$ cat src/rtl/stage_alu_mul_ctrl_pkg.sv
// Shared definitions for the stage_alu multiply sequencer.
//   - instruction field widths and the RV32 encodings the decoder compares against
//   - default multiplier latency
//   - sequencer state enum (also exported on the debug state port)
package stage_alu_mul_ctrl_pkg;

    localparam int OPCODE_SIZE    = 7;
    localparam int FUNCT7_SIZE    = 7;
    localparam int FUNCT3_SIZE    = 3;
    localparam int INSTR_REG_SIZE = 5;

    localparam logic [OPCODE_SIZE-1:0] OPCODE_OP = 7'b0110011;
    localparam logic [OPCODE_SIZE-1:0] OPCODE_IM = 7'b0010011;

    localparam logic [FUNCT7_SIZE-1:0] F7_ADD    = 7'b0000000;
    localparam logic [FUNCT7_SIZE-1:0] F7_SUB    = 7'b0100000;
    localparam logic [FUNCT7_SIZE-1:0] F7_MULDIV = 7'b0000001;

    localparam logic [FUNCT3_SIZE-1:0] F3_MUL    = 3'b000;

    // Cycles from the launch pulse to a valid multiplier output.
    localparam int DEFAULT_MUL_LATENCY = 5;

    typedef enum logic [1:0] {
        IDLE = 2'd0,
        BUSY = 2'd1,
        DONE = 2'd2
    } mul_ctrl_state_t;

endpackage

$ cat src/rtl/stage_alu_mul_ctrl.sv
// Multiply sequencer for the ALU stage.
// Decodes the ALU-stage instruction, launches the fixed-latency multiplier on
// MUL, stalls upstream until the product is ready, then steers the multiplier
// output onto alu_result and marks it valid for the downstream latch.
//
// Ports:
//   clk, reset        clock, synchronous active-high reset
//   valid_i           ALU-stage register holds a real instruction
//   opcode_i/funct7_i/funct3_i/rd_i   fields of the ALU-stage instruction
//   mem_stall_i       downstream cannot take a result this cycle
//   flush_i           kill the ALU-stage instruction (redirect)
//   stall_o           hold PC, IF/ID and ID/ALU registers
//   mul_start_o       one-cycle launch pulse to the multiplier
//   mul_busy_o        multiplier occupied (BUSY or DONE)
//   mul_sel_o         alu_result mux selects the multiplier output
//   result_valid_o    multiplier result valid this cycle
//   rd_o              destination register of the completing multiply (0 otherwise)
//   illegal_o         unsupported OPCODE_OP/F7_MULDIV encoding seen
//   state_o           current sequencer state (debug)
//
// Handshake: an instruction is consumed from the ALU stage on any clock edge
// where valid_i=1 and stall_o=0 (stall_o acts as the inverse of ready). A result
// is handed downstream on any edge where result_valid_o=1 and mem_stall_i=0;
// while mem_stall_i holds, result_valid_o, mul_sel_o and rd_o stay stable.
module stage_alu_mul_ctrl
    import stage_alu_mul_ctrl_pkg::*;
#(
    parameter int MUL_LATENCY = DEFAULT_MUL_LATENCY
) (
    input  logic                      clk,
    input  logic                      reset,
    input  logic                      valid_i,
    input  logic [OPCODE_SIZE-1:0]    opcode_i,
    input  logic [FUNCT7_SIZE-1:0]    funct7_i,
    input  logic [FUNCT3_SIZE-1:0]    funct3_i,
    input  logic [INSTR_REG_SIZE-1:0] rd_i,
    input  logic                      mem_stall_i,
    input  logic                      flush_i,
    output logic                      stall_o,
    output logic                      mul_start_o,
    output logic                      mul_busy_o,
    output logic                      mul_sel_o,
    output logic                      result_valid_o,
    output logic [INSTR_REG_SIZE-1:0] rd_o,
    output logic                      illegal_o,
    output mul_ctrl_state_t           state_o
);

    localparam int CNT_W = $clog2(MUL_LATENCY + 1);

    mul_ctrl_state_t           state, state_next;
    logic [CNT_W-1:0]          cnt, cnt_next;
    logic [INSTR_REG_SIZE-1:0] rd_q, rd_next;
    logic                      is_muldiv, is_mul, is_bad;

    assign is_muldiv = valid_i && (opcode_i == OPCODE_OP) && (funct7_i == F7_MULDIV);
    assign is_mul    = is_muldiv && (funct3_i == F3_MUL);
    assign is_bad    = is_muldiv && (funct3_i != F3_MUL);

    assign state_o = state;

    always_ff @(posedge clk) begin
        if (reset) begin
            state <= IDLE;
            cnt   <= '0;
            rd_q  <= '0;
        end else begin
            state <= state_next;
            cnt   <= cnt_next;
            rd_q  <= rd_next;
        end
    end

    always_comb begin
        state_next     = state;
        cnt_next       = cnt;
        rd_next        = rd_q;
        stall_o        = 1'b0;
        mul_start_o    = 1'b0;
        mul_busy_o     = 1'b0;
        mul_sel_o      = 1'b0;
        result_valid_o = 1'b0;
        rd_o           = '0;
        illegal_o      = 1'b0;

        case (state)
            IDLE: begin
                if (is_mul && !flush_i) begin
                    mul_start_o = 1'b1;
                    stall_o     = 1'b1;
                    rd_next     = rd_i;
                    cnt_next    = CNT_W'(MUL_LATENCY - 1);
                    // A single-cycle multiplier has no BUSY phase at all.
                    state_next  = (MUL_LATENCY > 1) ? BUSY : DONE;
                end
                // Bad encodings flow through as a nop; decode already
                // suppresses the register write, so no stall here.
                illegal_o = is_bad && !flush_i;
            end

            BUSY: begin
                stall_o    = 1'b1;
                mul_busy_o = 1'b1;
                // The multiplier is free-running, so count down even while
                // downstream is stalled.
                cnt_next   = cnt - 1'b1;
                if (cnt == CNT_W'(1)) begin
                    state_next = DONE;
                end
            end

            DONE: begin
                mul_busy_o = 1'b1;
                stall_o    = mem_stall_i;
                if (!flush_i) begin
                    mul_sel_o      = 1'b1;
                    result_valid_o = 1'b1;
                    rd_o           = rd_q;
                end
                // Leaving DONE coincides with the ALU-stage register advancing,
                // so the completed MUL cannot be seen again in IDLE.
                if (!mem_stall_i) begin
                    state_next = IDLE;
                end
            end

            default: begin
                state_next = IDLE;
            end
        endcase

        // Flush overrides every state transition; the in-flight product is dropped.
        if (flush_i) begin
            state_next = IDLE;
            cnt_next   = '0;
        end

        // Outputs are forced quiet for the whole reset window, including a
        // reset that lands mid-operation.
        if (reset) begin
            stall_o        = 1'b0;
            mul_start_o    = 1'b0;
            mul_busy_o     = 1'b0;
            mul_sel_o      = 1'b0;
            result_valid_o = 1'b0;
            rd_o           = '0;
            illegal_o      = 1'b0;
        end
    end

endmodule

$ cat config.mk
export PLATFORM = ihp-sg13g2
export DESIGN_NAME = stage_alu_mul_ctrl
export DESIGN_NICKNAME = d
export VERILOG_FILES = /design/src/rtl/stage_alu_mul_ctrl_pkg.sv /design/src/rtl/stage_alu_mul_ctrl.sv
export SDC_FILE = /design/constraint.sdc
export NUM_CORES = 1
export LEC_CHECK = 0
export ABC_AREA = 1
export BUFFER_PORTS_ARGS = -buffer_cell sg13g2_buf_4
export CAP_MARGIN = 15
export CORE_AREA = 22 22 85 88
export CTS_CLUSTER_DIAMETER = 30
export CTS_CLUSTER_SIZE = 6
export DETAILED_ROUTE_END_ITERATION = 8
export DIE_AREA = 0 0 107 110
export GPL_TIMING_DRIVEN = 0
export HOLD_SLACK_MARGIN = 0.1
export PLACE_DENSITY = 0.62
export SETUP_SLACK_MARGIN = 0.5
export SYNTH_ARGS = -nofsm -noshare
export SYNTH_HDL_FRONTEND = slang
export SYNTH_SLANG_ARGS = --single-unit
$ cat constraint.sdc
create_clock -name clk -period 1 [get_ports clk]
set_input_delay 0.2 -clock clk [delete_from_list [all_inputs] [get_ports clk]]
set_output_delay 0.2 -clock clk [all_outputs]
set_load 0.02 [all_outputs]
==> results of run 1 <==
==> where the power goes <==
| group | internal, mW | switching (mW) | total [mW] |
|---|---|---|---|
| combinational | 0.0976 | 0.0494 | 0.147 |
| sequential | 0.535 | 0.000000226 | 0.535 |
| clock | 0.0713 | 0.0991 | 0.170 |
==> per-stage QoR <==
step           hold WS (ns)  setup WS (ns)  area [sq um]  setup TNS [ns]
2_1_floorplan         0.300         0.0408          1540               0
3_3_place_gp          0.329         -0.170          2090          -0.590
3_5_place_dp          0.317         -0.249          2110           -3.07
4_1_cts               0.134        -0.0898          2610          -0.386
5_1_grt               0.128         -0.215          2790           -2.67
6_report              0.139         -0.135          2790           -1.53
==> area by class of cell <==
type	count	area, sq um
fill	195	1250
timing repair buffer	77	1130
multi-input combinational	79	824
sequential	10	494
inverter	21	165
tie	10	72.6
buffer	3	68.9
clock buffer	4	34.5
==> per-layer routing <==
| layer | part of all wire [%] | vias up | global-route usage, % |
|---|---|---|---|
| Metal2 | 67 | 428 | 15.1 |
| Metal4 | 1.9 | 0 | 0 |
| Metal5 | 0 | - | 0 |
| Metal3 | 31 | 16 | 5.99 |
| Metal1 | - | 530 | - |
==> registers in the layout, indices dropped and copies added, names as in the netlist <==
| register | flops |
|---|---|
| rd_q | 5 |
| cnt | 3 |
| state_o | 2 |
==> worst min-delay path by stage <==
| stage | endpoint | start | cells after the start | slack (ns) |
|---|---|---|---|---|
| 2_1_floorplan | cnt[2] | cnt[2] | 2 | 0.30 |
| 3_3_place_gp | cnt[2] | cnt[2] | 2 | 0.33 |
| 3_5_place_dp | rd_q[3] | reset | 2 | 0.32 |
| 4_1_cts | rd_q[3] | reset | 2 | 0.13 |
| 5_1_grt | rd_q[3] | reset | 2 | 0.13 |
| 6_report | rd_q[3] | reset | 2 | 0.14 |
==> worst register-to-register path: cells and delay by family (launching register included) <==
family	cells	stage delay, ns
buffers and inverters	5	0.36
flip-flops	1	0.21
AND/OR/NAND/NOR	4	0.37
==> synth_stat cells, drive strengths merged <==
cell type,instances
and4,1
buf,3
nor2b,2
and2,5
o21ai,3
inv,21
nand2b,1
nand3,10
tiehi,1
nor2,26
dfrbpq,10
nand2,17
nor3,7
a21oi,7
==> placed cells by master, fill, tap and decap left out <==
master / synthesis / layout
buf_1: 1 / 27
buf_4: 2 / 21
nor2_2: 6 / 19
buf_8: 0 / 18
buf_2: 0 / 14
nand2_2: 4 / 10
nand3_1: 10 / 10
tiehi: 1 / 10
inv_1: 15 / 9
dfrbpq_1: 10 / 8
nor2_1: 20 / 7
nand2_1: 13 / 7
inv_2: 4 / 6
nor3_2: 4 / 6
inv_4: 2 / 5
a21oi_2: 0 / 5
and2_1: 5 / 5
buf_16: 0 / 4
o21ai_1: 3 / 3
a21oi_1: 7 / 2
dfrbpq_2: 0 / 2
inv_8: 0 / 1
nand2b_1: 1 / 1
and4_1: 1 / 1
nor3_1: 3 / 1
nor2b_2: 0 / 1
nor2b_1: 2 / 1
==> cell families after synthesis <==
group	Yosys count	share of synthesized area (%)
buffers and inverters	24	12.3
AO/OA/AOI/OAI	10	6.60
other	1	0.528
flip-flops	10	35.6
AND/OR/NAND/NOR	69	45.0
==> what timing repair did <==
item / in CTS / in global routing
setup buffers: 31 / 6
hold buffers: 0 / 0
gates resized for setup: 32 / 26
pin swaps: 15 / 12
gates cloned: 0 / 0
setup endpoints to repair: 23 / 23
==> out/results.txt, run 1 <==
The average footprint of a synthesized cell came out at 12.1 sq um. Buffers inserted during clock tree synthesis total 3. The number of global-route vias before repair is 942, and the number of H-tree levels is 1. The aggregate global-route resource usage came out at 5.01%.

Number of DRC violations after detailed routing: 0. After technology mapping, the gate count stands at 114. TritonCTS built the clock tree. Setup repair after global routing could not meet its margin everywhere.

The logs give 0 for the number of max-slew violations in the final report and 0.17 ns for the worst-skew pair later-pin latency. Wire segments on Metal4 add up to 84 um in the final route. The wire length of the first global-routing pass was 6.24 mm. The final reports fail on setup timing.

The number of synthesis warnings came out at 1. The clock skew after layout is 0.000706 ns, and the net total in the final layout is 232. Across the run, the number of max-cap violations was 0. Counting tap cells, the placed design contains a total of 163 instances.

The final-report setup violation count was 20; the power per cell area was 306 nW/um^2. The worst-case IR drop observed on VDD is 4620 uV. The CTS sink count came out at 10. Clock root buffer: buf_2. The share of synthesized area in the top cell type comes to 35.6%.

The cell type with the largest total area after synthesis is dfrbpq_1. Ranked by total cell area, the synthesized netlist is headed by dfrbpq_1, nor2_1, nand2_1. Tap insertion was completed with 0 tapcells. Walking the worst path, the cells encountered are buf_16 > nor2_2 > nand2b_1 > nor2_2 > buf_1 > buf_1 > buf_1 > buf_1 > buf_2 > buf_2 > nand3_1 > nand3_1 > nand2_1 > nor2_1.

The number of distinct library cell variants in the gate-level netlist after synthesis was 20. The worst path buffer plus inverter count was 7; the portion of the post-synthesis area used by sequential elements was 35.6%. The count of buffers added on input and output ports is 38. The cell area that synthesis handed to floorplanning was 1380 sq um. STA classifies the critical path startpoint as a primary input. In this run, the number of DRC markers left after iteration 0 of detailed routing was 99. Cells fill 69.0% of the core in the end. The detail route stage leaves a number of antenna-violating nets equal to 0. The average via count per standard cell was 4.77. In this run the register-to-register setup slack is -0.06 ns.

The starting density of the core was 34.0%. For this design the static power due to leakage is 110 nW. For this block, the routed nets add up to 4.33 mm of wire. Detailed routing inserted a total of 974 vias. In the detailed route, the total length drawn on Metal3 is 1.32 mm. For the number of buffers on the longest clock path, the log shows 2. The share of layout cells above drive strength 1 was 54.9%; the cell count along the critical path was 14.

Routability-driven placement finished with a final weighted congestion of 0.457. After detailed routing, the average wire length per cell comes to 21.2 um. In the final routing, the length of wire on Metal2 measures 2.92 mm. In this run the worst hold path is classified as primary input to flip-flop.

Entering global routing, the biggest net connects 9 pins. Final worst-path cycle share: 114%. The worst path needs 1.14 ns of the cycle, external delays included.

The termination of the worst setup path is cnt[1]. Category of the most critical setup path: primary input to flip-flop. Final hold violation count: 0. The standard-cell row count is 17, and the total power is 853 uW. Summed over all nets, the half-perimeter wirelength after detailed placement is 2.97 mm. Along the worst path, the maximum fanout reaches 3.

Summed over all layers, the global routing overflow is 0. Length of the first detailed-routing pass in iterations: 4. The region available for standard cell placement spans 4040 sq um. The worst register-to-register path ends at rd_q[0]. From left edge to right edge, the die measures 107 um. Cell type of the slowest stage on the worst timing path: nand3_1. In this design, the stage delay of the slowest critical-path cell is 0.11 ns.

Counting cells, the worst reg-to-reg path comes to 9. The run gives 0 as the initial antenna violation count. The worst pin sits at a relative slew slack of 94.9%. The flow ran to the end, but the final reports show violations.

For the worst setup path, the data arrival time is 1.19 ns. On the critical path the largest part of the delay comes from buffers and inverters. The run gives 40 as the boundary pin count.

At the pin with the least slew margin, the transition time is 0.129 ns. The count of placed standard cells in the final layout, fillers left out was 204; the synthesized flop and latch total was 10. Cell occurring most often along the worst timing path: buf_1. Measured along the y axis, the die boundary spans 110 um. Launch point of the worst path: funct3_i[0]. The post-layout worst setup margin came out at -0.135 ns.

0 antenna diodes ended up in the layout. The sort of element at the end of the critical path was a flip-flop. The tools report the critical register-to-register path startpoint as state_o[0]. The achievable frequency was 881 MHz.

At the worst endpoint, the required time is 1.06 ns. The clock slew at the register clock pins of the worst setup and hold paths works out to 0.07 ns. The number of max-fanout violations in the final report was 0; the signed area change from the synthesized netlist to the final layout was 103%. The die covers 11800 sq um.
No activity file was read; power rests on OpenSTA's default activity.
==> run 2: changes to the inputs <==
- REMOVE_ABC_BUFFERS: default -> 1
==> run 2 against run 1 <==
Against the previous run: the flow still finishes with violations (setup timing); clock power down 12%; wire length down 0.65%; total power down 4.8%; sequential share of layout area up 0.71 points.
==> out/results.txt, run 2 (synthesized netlist as in run 1, its figures left out) <==
The flow ran to the end, but the final reports show violations. The final reports fail on setup timing. The sort of element at the end of the critical path is a primary output. The count of vias placed by the detailed router is 995, and the remaining antenna violation count is 0. The detailed router's first-iteration violation count was 95; the number of tapcells was 0. The logs give 2 for the number of buffers on the longest clock path and 6.55 mm for the wire length of the first global-routing pass. Setup repair after global routing could not meet its margin everywhere. Worst slew margin relative to its limit: 94.7%.

Measured on the finished design, the core utilization comes to 66.4%. In this run, the clock network consumes 18.4% of the power. The final worst-path cycle share was 112%. The number of flip-flops in the largest register was 5; the placed wire-length estimate after detailed placement was 2.94 mm. The pre-CTS setup slack came out at -0.449 ns. Hold slack: 0.238 ns. For the internal power summed over all cells, the log shows 677 uW. For the net total in the final layout, the log shows 233.

Counting I/O delays and the setup requirement, the final critical path takes 1.12 ns. In this run switching power makes up 16.6% of total power. The clock slew at the register clock pins of the worst setup and hold paths is 0.07 ns. The category of the most critical setup path is primary input to primary output.

Buffers inserted during clock tree synthesis total 3. The number of DRC violations after detailed routing was 0; the final-report setup violation count was 14. The run gives 0 as the initial antenna violation count. After floorplanning, the core was divided into 17 placement rows. The height of the die was 110 um. The signed area change from the synthesized netlist to the final layout is 95.0%. The count of buffers from port buffering was 39. Along the worst path, the maximum fanout reaches 2. The aggregate routed wire length was 4.30 mm.

STA classifies the critical path startpoint as a primary input. The power per cell area is 303 nW/um^2, and the achievable frequency is 894 MHz. The logs give 0 for the max-capacitance violation count and 10 for the CTS sink count. In the layout the commonest cells are buf_1, buf_4, nor2_2.

The post-layout worst setup margin was -0.118 ns. The share of layout cells above drive strength 1 is 52.5%, and the core area is 4040 sq um. The tools report the data arrival at the endpoint of the critical path as 0.92 ns. The floorplan step defined a die boundary enclosing 11800 sq um.

Entering global routing, the biggest net connects 9 pins. TritonCTS built the clock tree. The chip width works out to 107 um.

The tools report the sequential share of power as 66.1%. For this design the top-level I/O count stands at 40. The congestion estimate from routability-driven global placement came to 0.462.

The clock reaches the later pin of the worst-skew pair after 0.17 ns. The slew at the pin with the worst max-slew slack is 0.132 ns. VDD sags by at most 4060 uV. 0 antenna diodes ended up in the layout.

After detailed routing, the average wire length per cell comes to 21.1 um. The tools report the clock root buffer as buf_2. Data on the critical path is required at its endpoint by 0.80 ns.

For the number of global-route vias before repair, the log shows 1004. Type of the tightest min-delay check: primary input to flip-flop. The number of H-tree levels is 1. The tools report the share of power burned in combinational logic as 15.5%. Clock skew on the completed layout was measured at 0.00505 ns.

The most common cell after layout, fill and taps aside was buf_1. The run gives 113 nW as the leakage power figure. Dividing the detail-routed via count by the number of cells gives 4.88. The aggregate global-route resource usage came out at 5.21%.

The initial utilization of the core area, before any placement, comes to 34.0%. The final hold violation count was 0. The first detailed-routing pass ran for 4 iterations. The number of max-fanout violations in the final report is 0, and the total congestion overflow after global routing is 0.

The number of max-slew violations in the final report is 0. Ranked by flip-flop count, first place goes to rd_q. In this run the power spent charging and discharging nets is 135 uW.
-- run 2: cell types whose count changed in the layout (fill, tap and decap cells not counted) --
| cell | before | now |
|---|---|---|
| buf_4 | 21 | 25 |
| buf_16 | 4 | 1 |
| buf_2 | 14 | 11 |
| buf_1 | 27 | 29 |
| inv_1 | 9 | 11 |
| nand2_1 | 7 | 9 |
| nand2_2 | 10 | 8 |
| inv_2 | 6 | 5 |
| inv_8 | 1 | 0 |
| nand2b_1 | 1 | 0 |
| nand2b_2 | 0 | 1 |
-- run 2: path summary, 6_finish.rpt --
kind / cells after the start / to / slack [ns] / from
hold / removal: 3 / rd_q[2] / 0.24 / rd_i[2]
hold reg to reg: 2 / cnt[2] / 0.37 / cnt[2]
setup / recovery: 9 / illegal_o / -0.12 / funct3_i[1]
setup reg to reg: 11 / cnt[1] / -0.03 / state_o[1]
-- run 2: final cells by class --
cell class              instances  area, sq um
clock buffers                   3         27.2
fillers                       205         1360
inverters                      21          151
multi-input cells              79          822
flip-flops and latches         10          494
tie cells                      10         72.6
repair buffers                 81         1120
-- run 2: repair_timing --
item / CTS / global route
resized for setup: 45 / 25
hold buffers: 0 / 0
setup buffers: 33 / 6
pin swaps: 14 / 9
setup endpoints to repair: 23 / 23
-- run 2: through the flow --
step           instances  area (sq um)  power [mW]  setup TNS [ns]
2_1_floorplan        120          1400       0.572           -1.33
3_3_place_gp         159          1970       0.638           -3.45
3_5_place_dp         162          1990       0.640           -3.79
4_1_cts              198          2510       0.802          -0.559
5_1_grt              204          2680       0.837           -2.31
6_report             204          2680       0.812           -1.14
-- run 2: worst max-delay path: stages --
cell	delay, ns
buf_8	0.05
nand2b_2	0.08
buf_1	0.07
buf_2	0.07
buf_1	0.06
buf_1	0.07
buf_1	0.07
and4_1	0.17
buf_8	0.09
-- run 2: routing by layer --
layer / part of all wire (%) / global-route usage [%] / routed length [um]
Metal5: 0 / 0 / 0
Metal4: 4.0 / 0 / 173
Metal3: 32 / 6.56 / 1400
Metal2: 63 / 15.3 / 2730
-- run 2: power groups by stage --
stage	registers (mW)	clock network (mW)	logic (mW)
finish	0.536	0.150	0.126
global route	0.535	0.166	0.136
floorplan	0.546	0	0.0256
CTS	0.536	0.154	0.112
global placement	0.546	0	0.0921
detailed placement	0.546	0	0.0941
==> run 3: changes to the inputs <==
- SLEW_MARGIN: default -> 20
- clock period: 1 -> 1.1 ns (I/O delays scaled with it)
==> run 3 against run 2 <==
Against the previous run: the flow still finishes with violations (setup timing); sequential power shrank 9.0%; register-to-register slack better by 0.10 ns; non-clock buffer count is 3 lower.
==> out/results.txt, run 3 (synthesized netlist as in run 1, its figures left out) <==
The gate family responsible for the most delay along the worst path is simple AND/OR/NAND/NOR gates. The run gives -0.0734 ns as the post-layout worst setup margin. In this run, the number of DRC markers left after iteration 0 of detailed routing was 52. The checks that failed: setup timing. The slew at the pin with the worst max-slew slack works out to 0.126 ns. The final worst-path cycle share was 107%. The final route contains 969 vias. The count of buffers from port buffering was 39; the number of tapcells was 0. The design draws 744 uW. Power spread over the standard cell area amounts to 273 nW/um^2.

For flop-to-flop paths, the worst setup slack is 0.07 ns. Using the TritonRoute via totals, the vias-per-cell ratio works out to 4.82. The worst path buffer plus inverter count works out to 4. The worst register-to-register path has a depth of 11. The tools report the startpoint type of the worst setup path as a primary input. The achievable frequency came out at 852 MHz. For the worst setup path, the data required time is 0.88 ns. The tools report the wire length of the first global-routing pass as 6.47 mm. Setup repair after global routing could not meet its margin everywhere. At the end of the flow the core is filled with cells to 67.4%.

The logs give 1012 for the number of global-route vias before repair and 5.14% for the aggregate global-route resource usage. Buffers inserted during clock tree synthesis total 3. After floorplanning, the core was sized to cover 4040 sq um. Measured against its own limit, the worst slew margin works out to 95.0%. The number of max-slew violations in the final report came out at 0. The library cells used most frequently in the layout, excluding fill and tap cells, are buf_1, buf_4, nor2_2. The length of the first detailed-routing pass in iterations was 4; the height of the die was 110 um. For the cell area after placement, the log shows 1990 sq um. The category of the most critical setup path is primary input to primary output. The final critical path time including I/O delays and setup works out to 1.17 ns. On the critical path, the stage with the largest delay is an instance of nand3_1. Pre-CTS setup slack: -0.389 ns. The routability congestion estimate came out at 0.462. For this design the static power due to leakage is 112 nW. The layout has 202 filler cells.

IR analysis of the VDD net gives a maximum drop of 3830 uV. The number of buffers on the longest clock path is 2, and the initial antenna violation count is 0. The largest single stage delay on the critical path is 0.13 ns. The tree is rooted in a buf_2.

From synthesis to final layout, the design area changed by 98.2%. In this run the most critical hold path is launched from rd_i[1]. Once placement completed, the tool counted placed cells totaling 162. The CTS sink count came out at 10. Once detail routing completed, the nets flagged for antenna violations numbered 0. The floorplan step set the die width to 107 um. Termination of the worst setup path: mul_start_o. The boundary pin count was 40; the number of DRC violations after detailed routing was 0. Clock latency on the worst-skew pair, taken at its later pin, is 0.17 ns. The cell count along the critical path is 9, and the total congestion overflow after global routing is 0. The number of diodes added for antenna fixing is 0, and the placed wire-length estimate after detailed placement is 2.94 mm. TritonCTS built the clock tree. With fillers left out, the area of the finished cells amounts to 2730 sq um. The worst setup path is captured at a primary output.

The final layout contains 230 nets. Critical register-to-register path startpoint: state_o[1]. The clock skew after layout is 0.0102 ns. The run finished, with violations left. After clock tree synthesis, the clock-pin slew on the worst setup and hold paths is 0.05 ns. Traced cell by cell, the critical path runs through buf_4 > inv_1 > nor3_2 > nand2_2 > nor2_2 > nand3_1 > buf_2 > nor2_2 > buf_8. In the final layout, the share of cells above drive strength 1 is 54.2%. Dividing the detail-routed wire length by the instance count gives 21.2 um. The floorplan step defined a die boundary enclosing 11800 sq um. The number of hold buffers added after CTS was 0. The register with the most flip-flops in the layout has 5 of them.

The number of H-tree levels was 1. The maximum net fanout on the critical path came out at 2. Cell occurring most often along the worst timing path: nor2_2. The register with the most flip-flops in the final layout is rd_q. Final-report setup violation count: 5.

The most common cell after layout, fill and taps aside was buf_1. The data arrival at the endpoint of the critical path was 0.95 ns; the max-capacitance violation count was 0. The final layout contains routed wiring with a total length of 4.27 mm. The type of the tightest min-delay check was primary input to flip-flop.

Entering global routing, the biggest net connects 9 pins. The tightest hold path in the finished design has a slack of 0.242 ns. The final hold violation count is 0, and the starting density of the core is 34.0%. Launch point of the worst path: opcode_i[4]. The endpoint identified for the worst register-to-register timing path is cnt[1]. The logs give 201 for the count of placed standard cells in the final layout, fillers left out and 0 for the number of max-fanout violations in the final report.

After routing, the total negative slack on setup checks comes to -0.120 ns. For the standard-cell row count, the log shows 17.
run 3: worst min path at each step:
stage | cells after the start | to | slack [ns]
after floorplan | 1 | rd_q[1] | 0.28
after global placement | 2 | cnt[2] | 0.32
after detailed placement | 3 | rd_q[4] | 0.34
after CTS | 3 | rd_q[0] | 0.23
after global routing | 3 | rd_q[1] | 0.23
final | 3 | rd_q[1] | 0.24
run 3: where the power goes:
group / internal (mW) / switching (mW)
combinational: 0.0793 / 0.0432
sequential: 0.488 / 0.000000216
clock: 0.0544 / 0.0794
total: 0.622 / 0.123
run 3: timing repair:
action,CTS,global route
pin swaps,16,13
gates resized for setup,46,31
endpoints found under the setup margin,23,23
setup buffers,31,5
endpoints found under the hold margin,0,0
run 3: layer usage:
metal	global-route usage (%)	vias to the layer above	wire length [um]
Metal3	6.66	27	1360
Metal4	0	0	183
Metal2	14.8	416	2730
Metal5	0	-	0
Metal1	-	526	-
run 3: worst register-to-register path, stage by stage, from the launching register on:
cell      delay (ns)
dfrbpq_2        0.21
buf_1           0.09
buf_1           0.08
inv_1           0.05
nand2_2         0.07
buf_2           0.08
buf_1           0.06
buf_1           0.06
buf_1           0.07
buf_2           0.09
nor2b_2         0.05
nor2_1          0.03
run 3: area by class of cell:
type                            count  area [sq um]  share of cell area, %
Clock buffer                        3          27.2                  0.999
Inverter                           21           156                   5.73
Multi-Input combinational cell     79           826                   30.3
Sequential cell                    10           494                   18.1
Tie cell                           10          72.6                   2.66
Timing Repair Buffer               78          1150                   42.2
